[config.mk]
export PLATFORM = asap7
export DESIGN_NAME = cusp_peak_sequencer
export DESIGN_NICKNAME = d
export VERILOG_FILES = /design/src/rtl/package_settings.sv /design/src/rtl/cusp_seq_pkg.sv /design/src/rtl/thr_cross_det.sv /design/src/rtl/cusp_peak_sequencer.sv
export SDC_FILE = /design/constraint.sdc
export NUM_CORES = 1
export LEC_CHECK = 0
export ABC_AREA = 0
export BUFFER_PORTS_ARGS = -buffer_cell BUFx4_ASAP7_75t_R
export CAP_MARGIN = 30
export CORE_MARGIN = 1.2
export CORE_UTILIZATION = 55
export CORNER = TC
export CTS_BUF_LIST = BUFx8_ASAP7_75t_R
export CTS_CLUSTER_DIAMETER = 8
export DETAILED_ROUTE_END_ITERATION = 16
export PLACE_DENSITY = 0.78
export SETUP_SLACK_MARGIN = 10.0
export SLEW_MARGIN = 5
export SYNTH_ARGS = -nofsm -noshare
export SYNTH_HDL_FRONTEND = slang
export SYNTH_SLANG_ARGS = --single-unit
[constraint.sdc]
# times in ps, capacitances in fF
create_clock -name clk -period 1260 [get_ports clk]
set_input_delay 126 -clock clk [delete_from_list [all_inputs] [get_ports clk]]
set_output_delay 126 -clock clk [all_outputs]
set_load 0.5 [all_outputs]
[src/rtl/package_settings.sv]
// Project-wide settings shared by the acquisition chain.
// SIZE_FILTER_DATA is the MSB index of the filter output, so samples are
// SIZE_FILTER_DATA+1 bits wide and signed.
package package_settings;
  localparam int SIZE_FILTER_DATA = 15;
endpackage

[src/rtl/cusp_seq_pkg.sv]
// Shared types and constants for the cusp peak sequencer.
//   DATA_W      : full signed sample width (SIZE_FILTER_DATA+1)
//   LOST_W      : width of the saturating lost-crossing counter
//   *_DEF       : parameter defaults for the sequencer
//   seq_state_t : sequencer FSM states
package cusp_seq_pkg;
  import package_settings::*;

  localparam int DATA_W        = SIZE_FILTER_DATA + 1;
  localparam int LOST_W        = 16;
  localparam int SHAPE_LEN_DEF = 32;
  localparam int DEAD_TIME_DEF = 16;
  localparam int TS_W_DEF      = 32;

  typedef enum logic [2:0] {
    ST_IDLE   = 3'd0,
    ST_ARMED  = 3'd1,
    ST_SEARCH = 3'd2,
    ST_OUTPUT = 3'd3,
    ST_DEAD   = 3'd4
  } seq_state_t;
endpackage

[src/rtl/thr_cross_det.sv]
// Threshold crossing detector.
// Compares each filter sample against the trigger level (signed, strict),
// keeps a registered copy of the comparison and flags the rising crossing.
//   clk, reset   : clock, asynchronous active-low reset
//   filter_data  : signed filter sample
//   threshold    : signed trigger level
//   above        : filter_data > threshold for the current sample
//   crossing     : above now, not above on the previous sample
module thr_cross_det
  import cusp_seq_pkg::*;
(
  input  logic                     clk,
  input  logic                     reset,
  input  logic signed [DATA_W-1:0] filter_data,
  input  logic signed [DATA_W-1:0] threshold,
  output logic                     above,
  output logic                     crossing
);

  logic above_q;

  // Both operands are declared signed, so this is a signed compare.
  assign above    = (filter_data > threshold);
  assign crossing = above & ~above_q;

  // NOTE: sequential state uses non-blocking assignments so every flop
  // samples pre-edge values regardless of process evaluation order.
  always_ff @(posedge clk or negedge reset) begin
    if (!reset) above_q <= 1'b0;
    else        above_q <= above;
  end

endmodule

[src/rtl/cusp_peak_sequencer.sv]
// Acquisition sequencer behind the cusp-like shaping filter.
// Arms on a fresh threshold crossing, tracks the pulse to its peak (or to a
// SHAPE_LEN timeout, flagged as pile-up), offers one event over valid/ready,
// then holds off for DEAD_TIME cycles and until the signal drops below the
// threshold before re-arming. Crossings seen while an event is pending or
// during dead time are counted in a saturating counter.
//   clk, reset  : clock, asynchronous active-low reset
//   filter_data : signed filter sample, one per clock
//   threshold   : signed trigger level
//   enable      : acquisition enable
//   ev_valid    : event available         ev_ready : readout accepts event
//   ev_amp      : signed peak amplitude   ev_time  : timestamp of the peak
//   ev_pileup   : peak not found within SHAPE_LEN
//   busy        : state is SEARCH, OUTPUT or DEAD
//   lost_count  : crossings missed while an event was pending or in dead time
module cusp_peak_sequencer
  import cusp_seq_pkg::*;
#(
  parameter int SHAPE_LEN = SHAPE_LEN_DEF,
  parameter int DEAD_TIME = DEAD_TIME_DEF,
  parameter int TS_W      = TS_W_DEF
) (
  input  logic                     clk,
  input  logic                     reset,
  input  logic signed [DATA_W-1:0] filter_data,
  input  logic signed [DATA_W-1:0] threshold,
  input  logic                     enable,
  output logic                     ev_valid,
  input  logic                     ev_ready,
  output logic signed [DATA_W-1:0] ev_amp,
  output logic        [TS_W-1:0]   ev_time,
  output logic                     ev_pileup,
  output logic                     busy,
  output logic        [LOST_W-1:0] lost_count
);

  localparam int CNT_W  = $clog2(SHAPE_LEN);
  localparam int DEAD_W = (DEAD_TIME > 1) ? $clog2(DEAD_TIME) : 1;

  localparam logic [CNT_W-1:0]  CNT_LAST  = CNT_W'(SHAPE_LEN - 1);
  localparam logic [DEAD_W-1:0] DEAD_LOAD = DEAD_W'(DEAD_TIME - 1);

  seq_state_t state_q, state_d;

  logic        [TS_W-1:0]   ts_q;
  logic signed [DATA_W-1:0] amp_q;
  logic        [TS_W-1:0]   t_pk_q;
  logic        [CNT_W-1:0]  cnt_q;
  logic        [DEAD_W-1:0] dead_q;

  logic above, crossing;

  // FSM strobes
  logic arm_load;
  logic latch_ev;
  logic latch_pileup;
  logic load_dead;
  logic xfer;

  // Peak tracking helpers
  logic                     greater;
  logic                     falling;
  logic                     timeout;
  logic signed [DATA_W-1:0] amp_new;
  logic        [TS_W-1:0]   t_new;

  thr_cross_det u_cross (
    .clk         (clk),
    .reset       (reset),
    .filter_data (filter_data),
    .threshold   (threshold),
    .above       (above),
    .crossing    (crossing)
  );

  // Ties keep the earlier sample: only a strictly larger value moves the peak.
  assign greater = (filter_data > amp_q);
  assign falling = (filter_data < amp_q);
  assign timeout = (cnt_q == CNT_LAST);
  // On a fall greater is 0, so amp_new/t_new equal the tracked peak; on a
  // timeout they also absorb the final search sample.
  assign amp_new = greater ? filter_data : amp_q;
  assign t_new   = greater ? ts_q        : t_pk_q;

  always_ff @(posedge clk or negedge reset) begin
    if (!reset) state_q <= ST_IDLE;
    else        state_q <= state_d;
  end

  // NOTE: every signal driven here gets a default first, so no path can
  // leave it unassigned and infer a latch.
  always_comb begin
    state_d      = state_q;
    arm_load     = 1'b0;
    latch_ev     = 1'b0;
    latch_pileup = 1'b0;
    load_dead    = 1'b0;
    xfer         = 1'b0;

    unique case (state_q)
      ST_IDLE: begin
        if (enable) state_d = ST_ARMED;
      end

      ST_ARMED: begin
        if (!enable) begin
          state_d = ST_IDLE;
        end else if (crossing) begin
          arm_load = 1'b1;
          state_d  = ST_SEARCH;
        end
      end

      ST_SEARCH: begin
        if (!enable) begin
          state_d = ST_IDLE;
        end else if (falling) begin
          // A fall takes precedence over a coincident timeout.
          latch_ev = 1'b1;
          state_d  = ST_OUTPUT;
        end else if (timeout) begin
          latch_ev     = 1'b1;
          latch_pileup = 1'b1;
          state_d      = ST_OUTPUT;
        end
      end

      ST_OUTPUT: begin
        // ev_valid is high for the whole OUTPUT state, so ready alone
        // marks the transfer edge. A disabled sequencer still delivers.
        if (ev_ready) begin
          xfer = 1'b1;
          if (enable) begin
            load_dead = 1'b1;
            state_d   = ST_DEAD;
          end else begin
            state_d = ST_IDLE;
          end
        end
      end

      ST_DEAD: begin
        if (!enable) begin
          state_d = ST_IDLE;
        end else if (dead_q == '0 && !above) begin
          state_d = ST_ARMED;
        end
      end

      default: state_d = ST_IDLE;
    endcase
  end

  // Free-running timestamp; wraps naturally at TS_W bits.
  always_ff @(posedge clk or negedge reset) begin
    if (!reset) ts_q <= '0;
    else        ts_q <= ts_q + 1'b1;
  end

  // Peak tracker: seeded by the crossing sample, updated on strict rises.
  always_ff @(posedge clk or negedge reset) begin
    if (!reset) begin
      amp_q  <= '0;
      t_pk_q <= '0;
      cnt_q  <= '0;
    end else if (arm_load) begin
      amp_q  <= filter_data;
      t_pk_q <= ts_q;
      cnt_q  <= '0;
    end else if (state_q == ST_SEARCH) begin
      cnt_q <= cnt_q + 1'b1;
      if (greater) begin
        amp_q  <= filter_data;
        t_pk_q <= ts_q;
      end
    end
  end

  // Event registers: loaded once on peak/timeout, then held until transfer.
  always_ff @(posedge clk or negedge reset) begin
    if (!reset) begin
      ev_valid  <= 1'b0;
      ev_amp    <= '0;
      ev_time   <= '0;
      ev_pileup <= 1'b0;
    end else if (latch_ev) begin
      ev_valid  <= 1'b1;
      ev_amp    <= amp_new;
      ev_time   <= t_new;
      ev_pileup <= latch_pileup;
    end else if (xfer) begin
      ev_valid <= 1'b0;
    end
  end

  // Dead counter holds DEAD_TIME-1 on entry, so DEAD lasts DEAD_TIME
  // cycles minimum before the re-arm condition is even looked at.
  always_ff @(posedge clk or negedge reset) begin
    if (!reset) begin
      dead_q <= '0;
    end else if (load_dead) begin
      dead_q <= DEAD_LOAD;
    end else if (state_q == ST_DEAD && dead_q != '0) begin
      dead_q <= dead_q - 1'b1;
    end
  end

  // busy is registered from the next state so it lines up with state_q.
  always_ff @(posedge clk or negedge reset) begin
    if (!reset) busy <= 1'b0;
    else        busy <= (state_d != ST_IDLE) && (state_d != ST_ARMED);
  end

  always_ff @(posedge clk or negedge reset) begin
    if (!reset) begin
      lost_count <= '0;
    end else if (crossing && (state_q == ST_OUTPUT || state_q == ST_DEAD)
                 && lost_count != '1) begin
      lost_count <= lost_count + 1'b1;
    end
  end

endmodule

==> results of run 1 <==
## flip-flops by register name (all words and copies together), names as in the netlist
register,flops
ev_amp,16
u_cross.above_q,1
ev_valid,1
amp_q,16
cnt_q,5
lost_count,16
ev_time,32
t_pk_q,32
ts_q,32
ev_pileup,1
state_q,3
dead_q,4
busy,1
## cells by family (layout without fill, tap and decap cells)
kind of cell | Yosys count | after routing | synth area share [%]
AOI/OAI and AO/OA | 226 | 226 | 22.6
and+or+nand+nor | 205 | 205 | 14.9
DFF | 160 | 160 | 49.1
buffers and inverters | 147 | 246 | 6.21
xor gates and xnor gates | 53 | 53 | 6.87
adders and majority gates | 3 | 3 | 0.318
other | 1 | 160 | 0.0354
## worst max path at each step
stage	cells after the start	end	start
finish	10	t_pk_q[12]$_DFFE_PN0P_	filter_data[14]
global route	10	t_pk_q[19]$_DFFE_PN0P_	filter_data[14]
CTS	10	t_pk_q[19]$_DFFE_PN0P_	filter_data[14]
detailed placement	10	t_pk_q[29]$_DFFE_PN0P_	filter_data[14]
global placement	10	t_pk_q[17]$_DFFE_PN0P_	filter_data[14]
floorplan	8	ts_q[31]$_DFF_PN0_	ts_q[0]$_DFF_PN0_
## metrics by stage
stage                     worst slack [ps]  power, mW  std cells  hold WS (ps)
final                                  612      0.568       1161          57.0
after global routing                   600      0.588       1161          59.1
after CTS                              628      0.569       1161          57.4
after detailed placement               561      0.453       1129          57.9
after global placement                 561      0.449       1128          57.4
after floorplan                        764      0.390        954          55.2
## placed cells by master (no fill, tap or decap), types with 3 or more instances in the layout
cell type and instances:
DFFASRHQNx1 160, TIEHIx1 160, INVx1 104, BUFx4 102, OR3x1 68, OAI21x1 62
AND3x1 59, AO21x1 53, AOI211x1 33, XOR2x2 30, XNOR2x2 23, OA211x2 21
BUFx8 21, AND2x2 18, AOI21x1 18, NAND2x1 15, NOR2x1 12, OR2x2 10
OR4x1 9, AO221x1 8, OA21x2 8, AND4x1 7, BUFx3 7, OR5x1 5
AO22x1 5, OAI22x1 4, INVx5 4, INVx4 4, MAJx2 3, AOI22x1 3
INVx3 3
## critical path, cell delays in order
cell and delay, ps:
BUFx4 25, XNOR2x2 36, OA211x2 39, OAI21x1 13, OA31x2 36, AND4x1 36
AND2x2 95, NOR2x1 143, BUFx3 85, OAI21x1 25
## routing by layer
| metal | wire [um] | vias to the layer above | part of all wire, % |
|---|---|---|---|
| M4 | 228 | 82 | 9.5 |
| M5 | 72 | 0 | 3.0 |
| M3 | 1260 | 523 | 52 |
| M7 | 0 | - | 0 |
| M1 | - | 3083 | - |
| M6 | 0 | 0 | 0 |
| M2 | 838 | 4726 | 35 |
## final cells by class
class	count	area share, %
Inverter	104	3.10
Tap cell	108	2.15
Sequential cell	160	41.3
Clock inverter	11	0.666
Clock buffer	21	2.50
Tie cell	160	4.77
Timing Repair Buffer	110	7.81
Multi-Input combinational cell	487	37.7
## power by group through the flow
| stage | registers [mW] | clock network (mW) | logic (mW) |
|---|---|---|---|
| 6_report | 0.229 | 0.118 | 0.221 |
| 5_1_grt | 0.232 | 0.123 | 0.233 |
| 4_1_cts | 0.229 | 0.119 | 0.222 |
| 3_5_place_dp | 0.232 | 0 | 0.221 |
| 3_3_place_gp | 0.231 | 0 | 0.218 |
| 2_1_floorplan | 0.226 | 0 | 0.164 |
==> flow_summary_export.csv, run 1 <==
group,metric,value,unit
status,status,"finished, final reports clean",
setup_path,cp-end-kind,"flip-flop",
logic_synthesis,synth_top_area_share,49.1,%
power,pwr-share-clk,20.8,%
finish,ff_latch_area,60.7,sq um
timing,setup_tns,0,ps
setup_path,crit_fanout,51,
clocking,cts.clk_slew.worst_paths,18,ps
place,hpwl,1670,um
setup_path,worstReg2RegEnd,"ev_time[28]$_DFFE_PN0P_",
setup_path,crit_type,"in -> reg",
place,routabilityCongestion,0.583,
detailed_routing,drcViolationCount,0,
power,p_leak,103,nW
global_route,use_m3,20.4,%
die,fp-row-count,54,
timing,hold_viol,0,
die,die_x,17.4,um
die,die_h,17.4,um
logic_synthesis,syn_avg_cell_area,0.156,sq um
die,die_area,303,sq um
global_route,grtUsagem4,2.51,%
finish,nFillCells,1121,
clocking,cts_tree,"done",
power,ir_drop,1540,uV
logic_synthesis,synth_top_area_cell,"DFFASRHQNx1",
finish,fin_nets,1076,
die,core-area,217,sq um
setup_path,worst_ep_required_time,1299,ps
clocking,ctsHoldBuffers,0,
finish,multiInputGateArea,55.3,sq um
clocking,numCtsBuffers,17,
global_route,grt_usage,9.86,%
clocking,cts_sinks,160,
logic_synthesis,yosys_register_bits,160,
clocking,post_cts_resize_count,0,
detailed_routing,postRouteAntennaNets,0,
power,intPower,0.366,mW
detailed_routing,wl_per_cell,2.06,um
place,numPortBuffers,102,
logic_synthesis,syn_area,124,sq um
clocking,cts_root_buf,"BUFx8",
detailed_routing,drtPass1Iterations,4,
logic_synthesis,async_flop_share,100,%
timing,relSlewSlack,27.1,%
setup_path,r2r_cells,10,
clocking,cts_setup_buffers,0,
logic_synthesis,yosysWarnings,1,
global_route,grt_pass1_wl,3890,um
power,power_switching,0.202,mW
power,swShare,35.5,%
detailed_routing,viasPerCell,7.25,
logic_synthesis,synthFlopType,"DFFASRHQNx1",
detailed_routing,routed_wl,2400,um
place,place_area,142,sq um
timing,maxSlewViolCount,0,
setup_path,start_kind,"input port",
flow_run,drv_cap,0,
timing,fmax,1540,MHz
min_path,hold_start,"ev_amp[9]$_DFFE_PN0P_",
logic_synthesis,synth_area_leaders,"DFFASRHQNx1 (49%), OAI21x1 (5.8%), OR3x1 (4.8%)",
logic_synthesis,synth.most_common_cell,"DFFASRHQNx1",
setup_path,r2r_start,"amp_q[11]$_DFFE_PN0P_",
logic_synthesis,seq_area_frac_synth,49.1,%
timing,rsz0062_at_grt,"no",
finish,synthToLayoutAreaGrowth,18.7,%
timing,clock_skew,5.64,ps
finish,antennaDiodeCount,0,
global_route,grt_max_degree,86,
global_route,grt-ovfl-total,0,
clocking,clock_path_buffers,2,
global_route,m2_usage,22.7,%
setup_path,crit_arrival,687,ps
global_route,top_usage_layer,"M2",
timing,setup_viol,0,
clocking,htreeDepth,4,
finish,utilization,67.5,%
timing,period_share,51.4,%
timing,worst_pin_slew,233,ps
min_path,hold_path_depth,1,
min_path,holdPathEnd,"ev_amp[9]$_DFFE_PN0P_",
detailed_routing,drt-initial-drc-count,278,
logic_synthesis,yosys-top-cells-count,"DFFASRHQNx1 (160), INVx1 (104), OR3x1 (68), OAI21x1 (62), AND3x1 (59)",
finish,fin_area,147,sq um
power,combPwrFrac,38.9,%
clocking,clock_latency,65,ps
die,start_util,56.9,%
power,powerDensity,3870,nW/um^2
min_path,min_path_type,"reg -> reg",
logic_synthesis,synthDistinctLibCells,34,
finish,drive_above_1_share,25.1,%
timing,finalWorstPathRequiredPeriod,648,ps
die,ioPinCount,103,
power,power.share.sequential,40.3,%
global_route,grt_pass1_vias,7724,
logic_synthesis,synth_cells,795,
setup_path,reg2reg_slack,684,ps
detailed_routing,vias,8414,
No activity file was read; power rests on OpenSTA's default activity.
==> inputs of run 2 (changes only) <==
==> constraint.sdc (replaced) <==
# times in ps, capacitances in fF
create_clock -name clk -period 620 [get_ports clk]
set_input_delay 62 -clock clk [delete_from_list [all_inputs] [get_ports clk]]
set_output_delay 62 -clock clk [all_outputs]
set_load 0.5 [all_outputs]
==> run 2 against run 1 <==
Against the previous run: global-route usage down 0.42 points; final cell count up 0.17%; hold slack worse by 27 ps; critical endpoint is now ts_q[31]$_DFF_PN0_; largest power group unchanged; highest routed layer unchanged.
==> flow_summary_export.csv, run 2 (synthesis gave the netlist of run 1 again) <==
group,metric,value,unit
finish,largestRegisters,"ev_time (32), t_pk_q (32), ts_q (32)",
power,power.total,1.13,mW
setup_path,crit_type,"reg -> reg",
power,intPower,0.735,mW
timing,setup_tns,0,ps
detailed_routing,wl_per_cell,1.98,um
finish,fin_cells,1163,
detailed_routing,routed_wl,2300,um
clocking,numCtsBuffers,17,
clocking,cts_sinks,160,
die,core-area,217,sq um
global_route,grt_max_degree,95,
timing,maxSlewViolCount,0,
timing,finalWorstPathRequiredPeriod,529,ps
timing,setup_viol,0,
setup_path,worstReg2RegEnd,"ts_q[31]$_DFF_PN0_",
detailed_routing,viasPerCell,7.24,
detailed_routing,drtPass1Iterations,3,
die,start_util,56.9,%
die,die_x,17.4,um
clocking,cts.clk_slew.worst_paths,17,ps
setup_path,crit_fanout,7,
clocking,post_cts_resize_count,0,
die,die_h,17.4,um
clocking,clock_path_buffers,2,
power,combPwrFrac,39.5,%
place,routabilityCongestion,0.533,
setup_path,reg2reg_slack,91,ps
clocking,ctsHoldBuffers,0,
setup_path,r2r_cells,8,
power,p_leak,103,nW
setup_path,cpMostUsedCell,"OR4x1",
setup_path,cp-end-kind,"flip-flop",
timing,period_share,85.3,%
die,ioPinCount,103,
power,power_switching,0.400,mW
clocking,cts_root_buf,"BUFx8",
finish,antennaDiodeCount,0,
timing,setup_ws,91.4,ps
finish,synthToLayoutAreaGrowth,18.4,%
power,power.share.sequential,40.9,%
place,pre_cts_ws,100,ps
global_route,grt_pass1_vias,8021,
timing,worst_pin_slew,241,ps
place,place_inst,1132,
global_route,grt_pass1_wl,3810,um
finish,final_cell_mix,"DFFASRHQNx1 (160), TIEHIx1 (160), INVx1 (107), BUFx4 (102), OR3x1 (68)",
min_path,min_path_type,"in -> reg",
min_path,hold_path_depth,3,
clocking,cts_setup_buffers,0,
setup_path,slowest_delay,85,ps
clocking,htreeDepth,4,
place,numPortBuffers,102,
finish,fin_nets,1079,
detailed_routing,drt-initial-drc-count,206,
place,hpwl,1580,um
finish,nFillCells,1134,
timing,clock_skew,4.52,ps
die,fp-row-count,54,
die,die_area,303,sq um
global_route,grt_usage,9.44,%
power,swShare,35.2,%
setup_path,worst_ep_required_time,664,ps
setup_path,crit_arrival,573,ps
place,place_area,142,sq um
detailed_routing,postRouteAntennaNets,0,
power,ir_drop,2710,uV
finish,fin_area,146,sq um
global_route,grt-ovfl-total,0,
status,status,"finished, final reports clean",
setup_path,start_kind,"flip-flop",
timing,relSlewSlack,24.7,%
power,powerDensity,7750,nW/um^2
timing,rsz0062_at_grt,"no",
detailed_routing,vias,8416,
finish,drive_above_1_share,24.9,%
flow_run,drv_cap,0,
clocking,cts_tree,"done",
min_path,hold_start,"filter_data[0]",
detailed_routing,drcViolationCount,0,
setup_path,r2r_start,"ts_q[0]$_DFF_PN0_",
min_path,holdPathEnd,"amp_q[0]$_DFFE_PN0P_",
clocking,clock_latency,63,ps
setup_path,critical_path.cell_chain,"OR5x1, OR3x1, OR4x1, OR5x1, OR4x1, OR4x1, OR3x1, XOR2x2",
timing,fmax,1890,MHz
timing,hold_viol,0,
setup_path,cp_slowest_cell,"DFFASRHQNx1",
power,pwr-share-clk,19.6,%
## run 2: changes by cell type in the layout (fill, tap and decap cells not counted), moves of 2 or more
cell,before,now
BUFx6f,0,2
INVx5,4,2
INVx4,4,1
INVx1,104,107
INVx2,0,3
BUFx8,21,19
## run 2: per-layer routing
metal | vias up | routed length, um | global-route usage, % | share of wire, %
M7 | - | 0 | 0 | 0
M6 | 0 | 0 | 0 | 0
M4 | 90 | 231 | 2.40 | 10
M5 | 0 | 86 | 2.84 | 3.7
M3 | 520 | 1170 | 19.2 | 51
M1 | 3088 | - | - | -
M2 | 4718 | 816 | 21.9 | 35
## run 2: worst max-delay path by stage
stage | end | startpoint | depth (start not counted)
global route | ts_q[31]$_DFF_PN0_ | ts_q[0]$_DFF_PN0_ | 8
finish | ts_q[31]$_DFF_PN0_ | ts_q[0]$_DFF_PN0_ | 8
global placement | ts_q[31]$_DFF_PN0_ | ts_q[0]$_DFF_PN0_ | 8
detailed placement | ts_q[31]$_DFF_PN0_ | ts_q[0]$_DFF_PN0_ | 8
CTS | ts_q[31]$_DFF_PN0_ | ts_q[0]$_DFF_PN0_ | 8
floorplan | ts_q[31]$_DFF_PN0_ | ts_q[0]$_DFF_PN0_ | 8
## run 2: stage by stage
step                utilization, %  hold slack, ps
floorplan                        -            40.8
CTS                           67.4            27.9
global route                  67.4            28.6
global placement              65.5            57.6
detailed placement            65.5            58.3
finish                        67.4            29.9
## run 2: power groups by stage
| stage | clock network, mW | registers (mW) | logic, mW |
|---|---|---|---|
| finish | 0.222 | 0.464 | 0.448 |
| global route | 0.233 | 0.471 | 0.473 |
| CTS | 0.224 | 0.464 | 0.451 |
| detailed placement | 0 | 0.470 | 0.449 |
| global placement | 0 | 0.468 | 0.445 |
| floorplan | 0 | 0.460 | 0.333 |
## run 2: area by class of cell
type                            count  area (sq um)  share of cell area [%]
Clock buffer                       19          3.32                    2.27
Multi-Input combinational cell    487          55.3                    37.8
Tap cell                          108          3.15                    2.15
Tie cell                          160          7.00                    4.78
Clock inverter                     12         0.860                   0.587
Inverter                          104          4.55                    3.11
Sequential cell                   160          60.7                    41.4
Timing Repair Buffer              113          11.6                    7.93
## run 2: worst max-delay path: cells and delay by family (launching register included)
kind / cells / cell delay (ps)
simple gates: 7 / 386
xor+xnor: 1 / 35
flops: 1 / 85
==> inputs of run 3 (changes only) <==
--- a/config.mk
+++ b/config.mk
@@ -7,7 +7,7 @@
 export LEC_CHECK = 0
 export ABC_AREA = 0
 export BUFFER_PORTS_ARGS = -buffer_cell BUFx4_ASAP7_75t_R
-export CAP_MARGIN = 30
+export CAP_MARGIN = 0
 export CORE_MARGIN = 1.2
 export CORE_UTILIZATION = 55
 export CORNER = TC
@@ -16,7 +16,8 @@
 export DETAILED_ROUTE_END_ITERATION = 16
 export PLACE_DENSITY = 0.78
 export SETUP_SLACK_MARGIN = 10.0
-export SLEW_MARGIN = 5
 export SYNTH_ARGS = -nofsm -noshare
 export SYNTH_HDL_FRONTEND = slang
+export SYNTH_HIERARCHICAL = 1
+export SYNTH_MINIMUM_KEEP_SIZE = 0
 export SYNTH_SLANG_ARGS = --single-unit
==> run 3 against run 2 <==
Against the previous run: design area shrank 1.3%; non-clock buffer count is 3 lower; power down 15%; highest routed layer unchanged; clock power up 4%.
==> flow_summary_export.csv, run 3 <==
group,metric,value,unit
logic_synthesis,synthFlopType,"DFFASRHQNx1",
finish,multiInputGateArea,52.1,sq um
place,hpwl,1440,um
place,place_area,140,sq um
finish,fin_area,145,sq um
timing,finalWorstPathRequiredPeriod,556,ps
die,die_area,299,sq um
logic_synthesis,syn_area,122,sq um
die,ioPinCount,103,
timing,rsz0062_at_grt,"no",
finish,largestRegisters,"ev_time (32), t_pk_q (32), ts_q (32)",
die,core-area,216,sq um
die,start_util,56.5,%
global_route,grt_max_degree,104,
place,pre_cts_ws,69.8,ps
min_path,min_path_type,"in -> reg",
finish,fin_cells,1192,
logic_synthesis,synth_cells,829,
setup_path,critical_path.cell_chain,"OR5x1, OR4x1, OR3x1, OR4x1, OR5x1, OR5x1, OR4x1, XOR2x2",
setup_path,crit_fanout,7,
clocking,clock_path_buffers,2,
detailed_routing,drt-initial-drc-count,220,
power,ir_drop,4000,uV
setup_path,crit_type,"reg -> reg",
logic_synthesis,yosys-top-cells-count,"DFFASRHQNx1 (160), INVx1 (133), AO21x1 (89), NAND2x1 (58)",
global_route,grt_pass1_wl,3470,um
logic_synthesis,synth.most_common_cell,"DFFASRHQNx1",
place,place_inst,1160,
finish,drive_above_1_share,28.4,%
clocking,ctsHoldBuffers,0,
finish,synthToLayoutAreaGrowth,18.6,%
finish,final_cell_mix,"DFFASRHQNx1 (160), TIEHIx1 (160), INVx1 (134), BUFx4 (102), AO21x1 (89)",
logic_synthesis,yosys_register_bits,160,
global_route,grt-ovfl-total,0,
clocking,post_cts_resize_count,0,
timing,timing.hold.ws,29.9,ps
timing,setup_ws,63.8,ps
detailed_routing,wl_per_cell,1.75,um
setup_path,start_kind,"flip-flop",
place,numPortBuffers,102,
setup_path,cp_top_family,"simple AND/OR/NAND/NOR gates",
timing,hold_viol,0,
logic_synthesis,yosysWarnings,33,
detailed_routing,postRouteAntennaNets,0,
detailed_routing,drcViolationCount,0,
setup_path,crit_arrival,601,ps
logic_synthesis,synth_top_area_cell,"DFFASRHQNx1",
timing,worst_pin_slew,282,ps
finish,fin_nets,1107,
global_route,grt_usage,8.63,%
finish,utilization,67.0,%
finish,ff_latch_area,60.7,sq um
logic_synthesis,synthDistinctLibCells,35,
flow_run,drv_cap,0,
place,routabilityCongestion,0.539,
timing,maxSlewViolCount,0,
detailed_routing,routed_wl,2090,um
finish,nFillCells,1169,
setup_path,cp_slowest_cell,"DFFASRHQNx1",
die,die_h,17.3,um
clocking,cts.clk_slew.worst_paths,20,ps
detailed_routing,viasPerCell,6.76,
timing,clock_skew,5.60,ps
timing,relSlewSlack,11.8,%
power,power.total,0.960,mW
finish,antennaDiodeCount,0,
logic_synthesis,synth_top_area_share,49.7,%
logic_synthesis,seq_area_frac_synth,49.7,%
clocking,cts_tree,"done",
clocking,cts_sinks,160,
logic_synthesis,async_flop_share,100,%
timing,period_share,89.7,%
clocking,numCtsBuffers,17,
detailed_routing,drtPass1Iterations,4,
die,die_x,17.3,um
timing,fmax,1800,MHz
logic_synthesis,synth_area_leaders,"DFFASRHQNx1 (50%), AO21x1 (6.4%), OA211x2 (5.5%)",
setup_path,worst_ep_required_time,665,ps
detailed_routing,vias,8063,
die,fp-row-count,54,
clocking,cts_setup_buffers,0,
clocking,htreeDepth,4,
clocking,cts_root_buf,"BUFx8",
setup_path,slowest_delay,83,ps
clocking,clock_latency,65,ps
status,status,"finished, final reports clean",
power,powerDensity,6640,nW/um^2
power,p_leak,105,nW
timing,setup_tns,0,ps
setup_path,cp.buffers_inverters,0,
timing,setup_viol,0,
setup_path,cp-end-kind,"flip-flop",
logic_synthesis,syn_avg_cell_area,0.147,sq um
global_route,grt_pass1_vias,7409,
==> run 3: where the power goes <==
group / internal, mW / total, mW / switching, mW
Clock: 0.113 / 0.230 / 0.118
Sequential: 0.327 / 0.382 / 0.0549
Combinational: 0.184 / 0.347 / 0.163
Total: 0.624 / 0.960 / 0.336
==> run 3: final timing paths <==
check	startpoint	to	slack, ps	depth (start not counted)
min in group asynchronous	reset	ev_time[10]$_DFFE_PN0P_	38	1
min	filter_data[7]	amp_q[7]$_DFFE_PN0P_	30	2
max in group asynchronous	reset	ev_amp[6]$_DFFE_PN0P_	437	2
max reg2reg	ts_q[1]$_DFF_PN0_	ts_q[31]$_DFF_PN0_	64	8
min reg2reg	ev_amp[8]$_DFFE_PN0P_	ev_amp[8]$_DFFE_PN0P_	57	1
max	ts_q[1]$_DFF_PN0_	ts_q[31]$_DFF_PN0_	64	8
==> run 3: cell families (layout without fill, tap and decap cells) <==
group | Yosys count | count (layout) | share of synthesized area [%]
fa+ha+maj | 2 | 2 | 0.215
xor+xnor | 56 | 56 | 7.38
other cells | 2 | 160 | 0.0717
flops | 160 | 160 | 49.7
simple gates | 210 | 210 | 15.6
buf+inv | 178 | 275 | 7.49
compound gates | 221 | 221 | 19.5
==> run 3: area by class of cell <==
cell class | count | share of cell area (%)
clock inverter | 13 | 0.877
timing repair buffer | 110 | 7.81
inverter | 133 | 4.02
tap | 108 | 2.18
sequential | 160 | 42.0
clock buffer | 19 | 2.30
tie | 160 | 4.84
multi-input combinational | 489 | 36.0
==> run 3: layer usage <==
| metal | global-route usage, % | vias to the layer above | routed length (um) |
|---|---|---|---|
| M1 | - | 3049 | - |
| M7 | 0 | - | 0 |
| M6 | 0 | 0 | 0 |
| M4 | 2.73 | 76 | 200 |
| M2 | 20.7 | 4500 | 806 |
| M3 | 16.6 | 438 | 1020 |
| M5 | 2.49 | 0 | 65 |
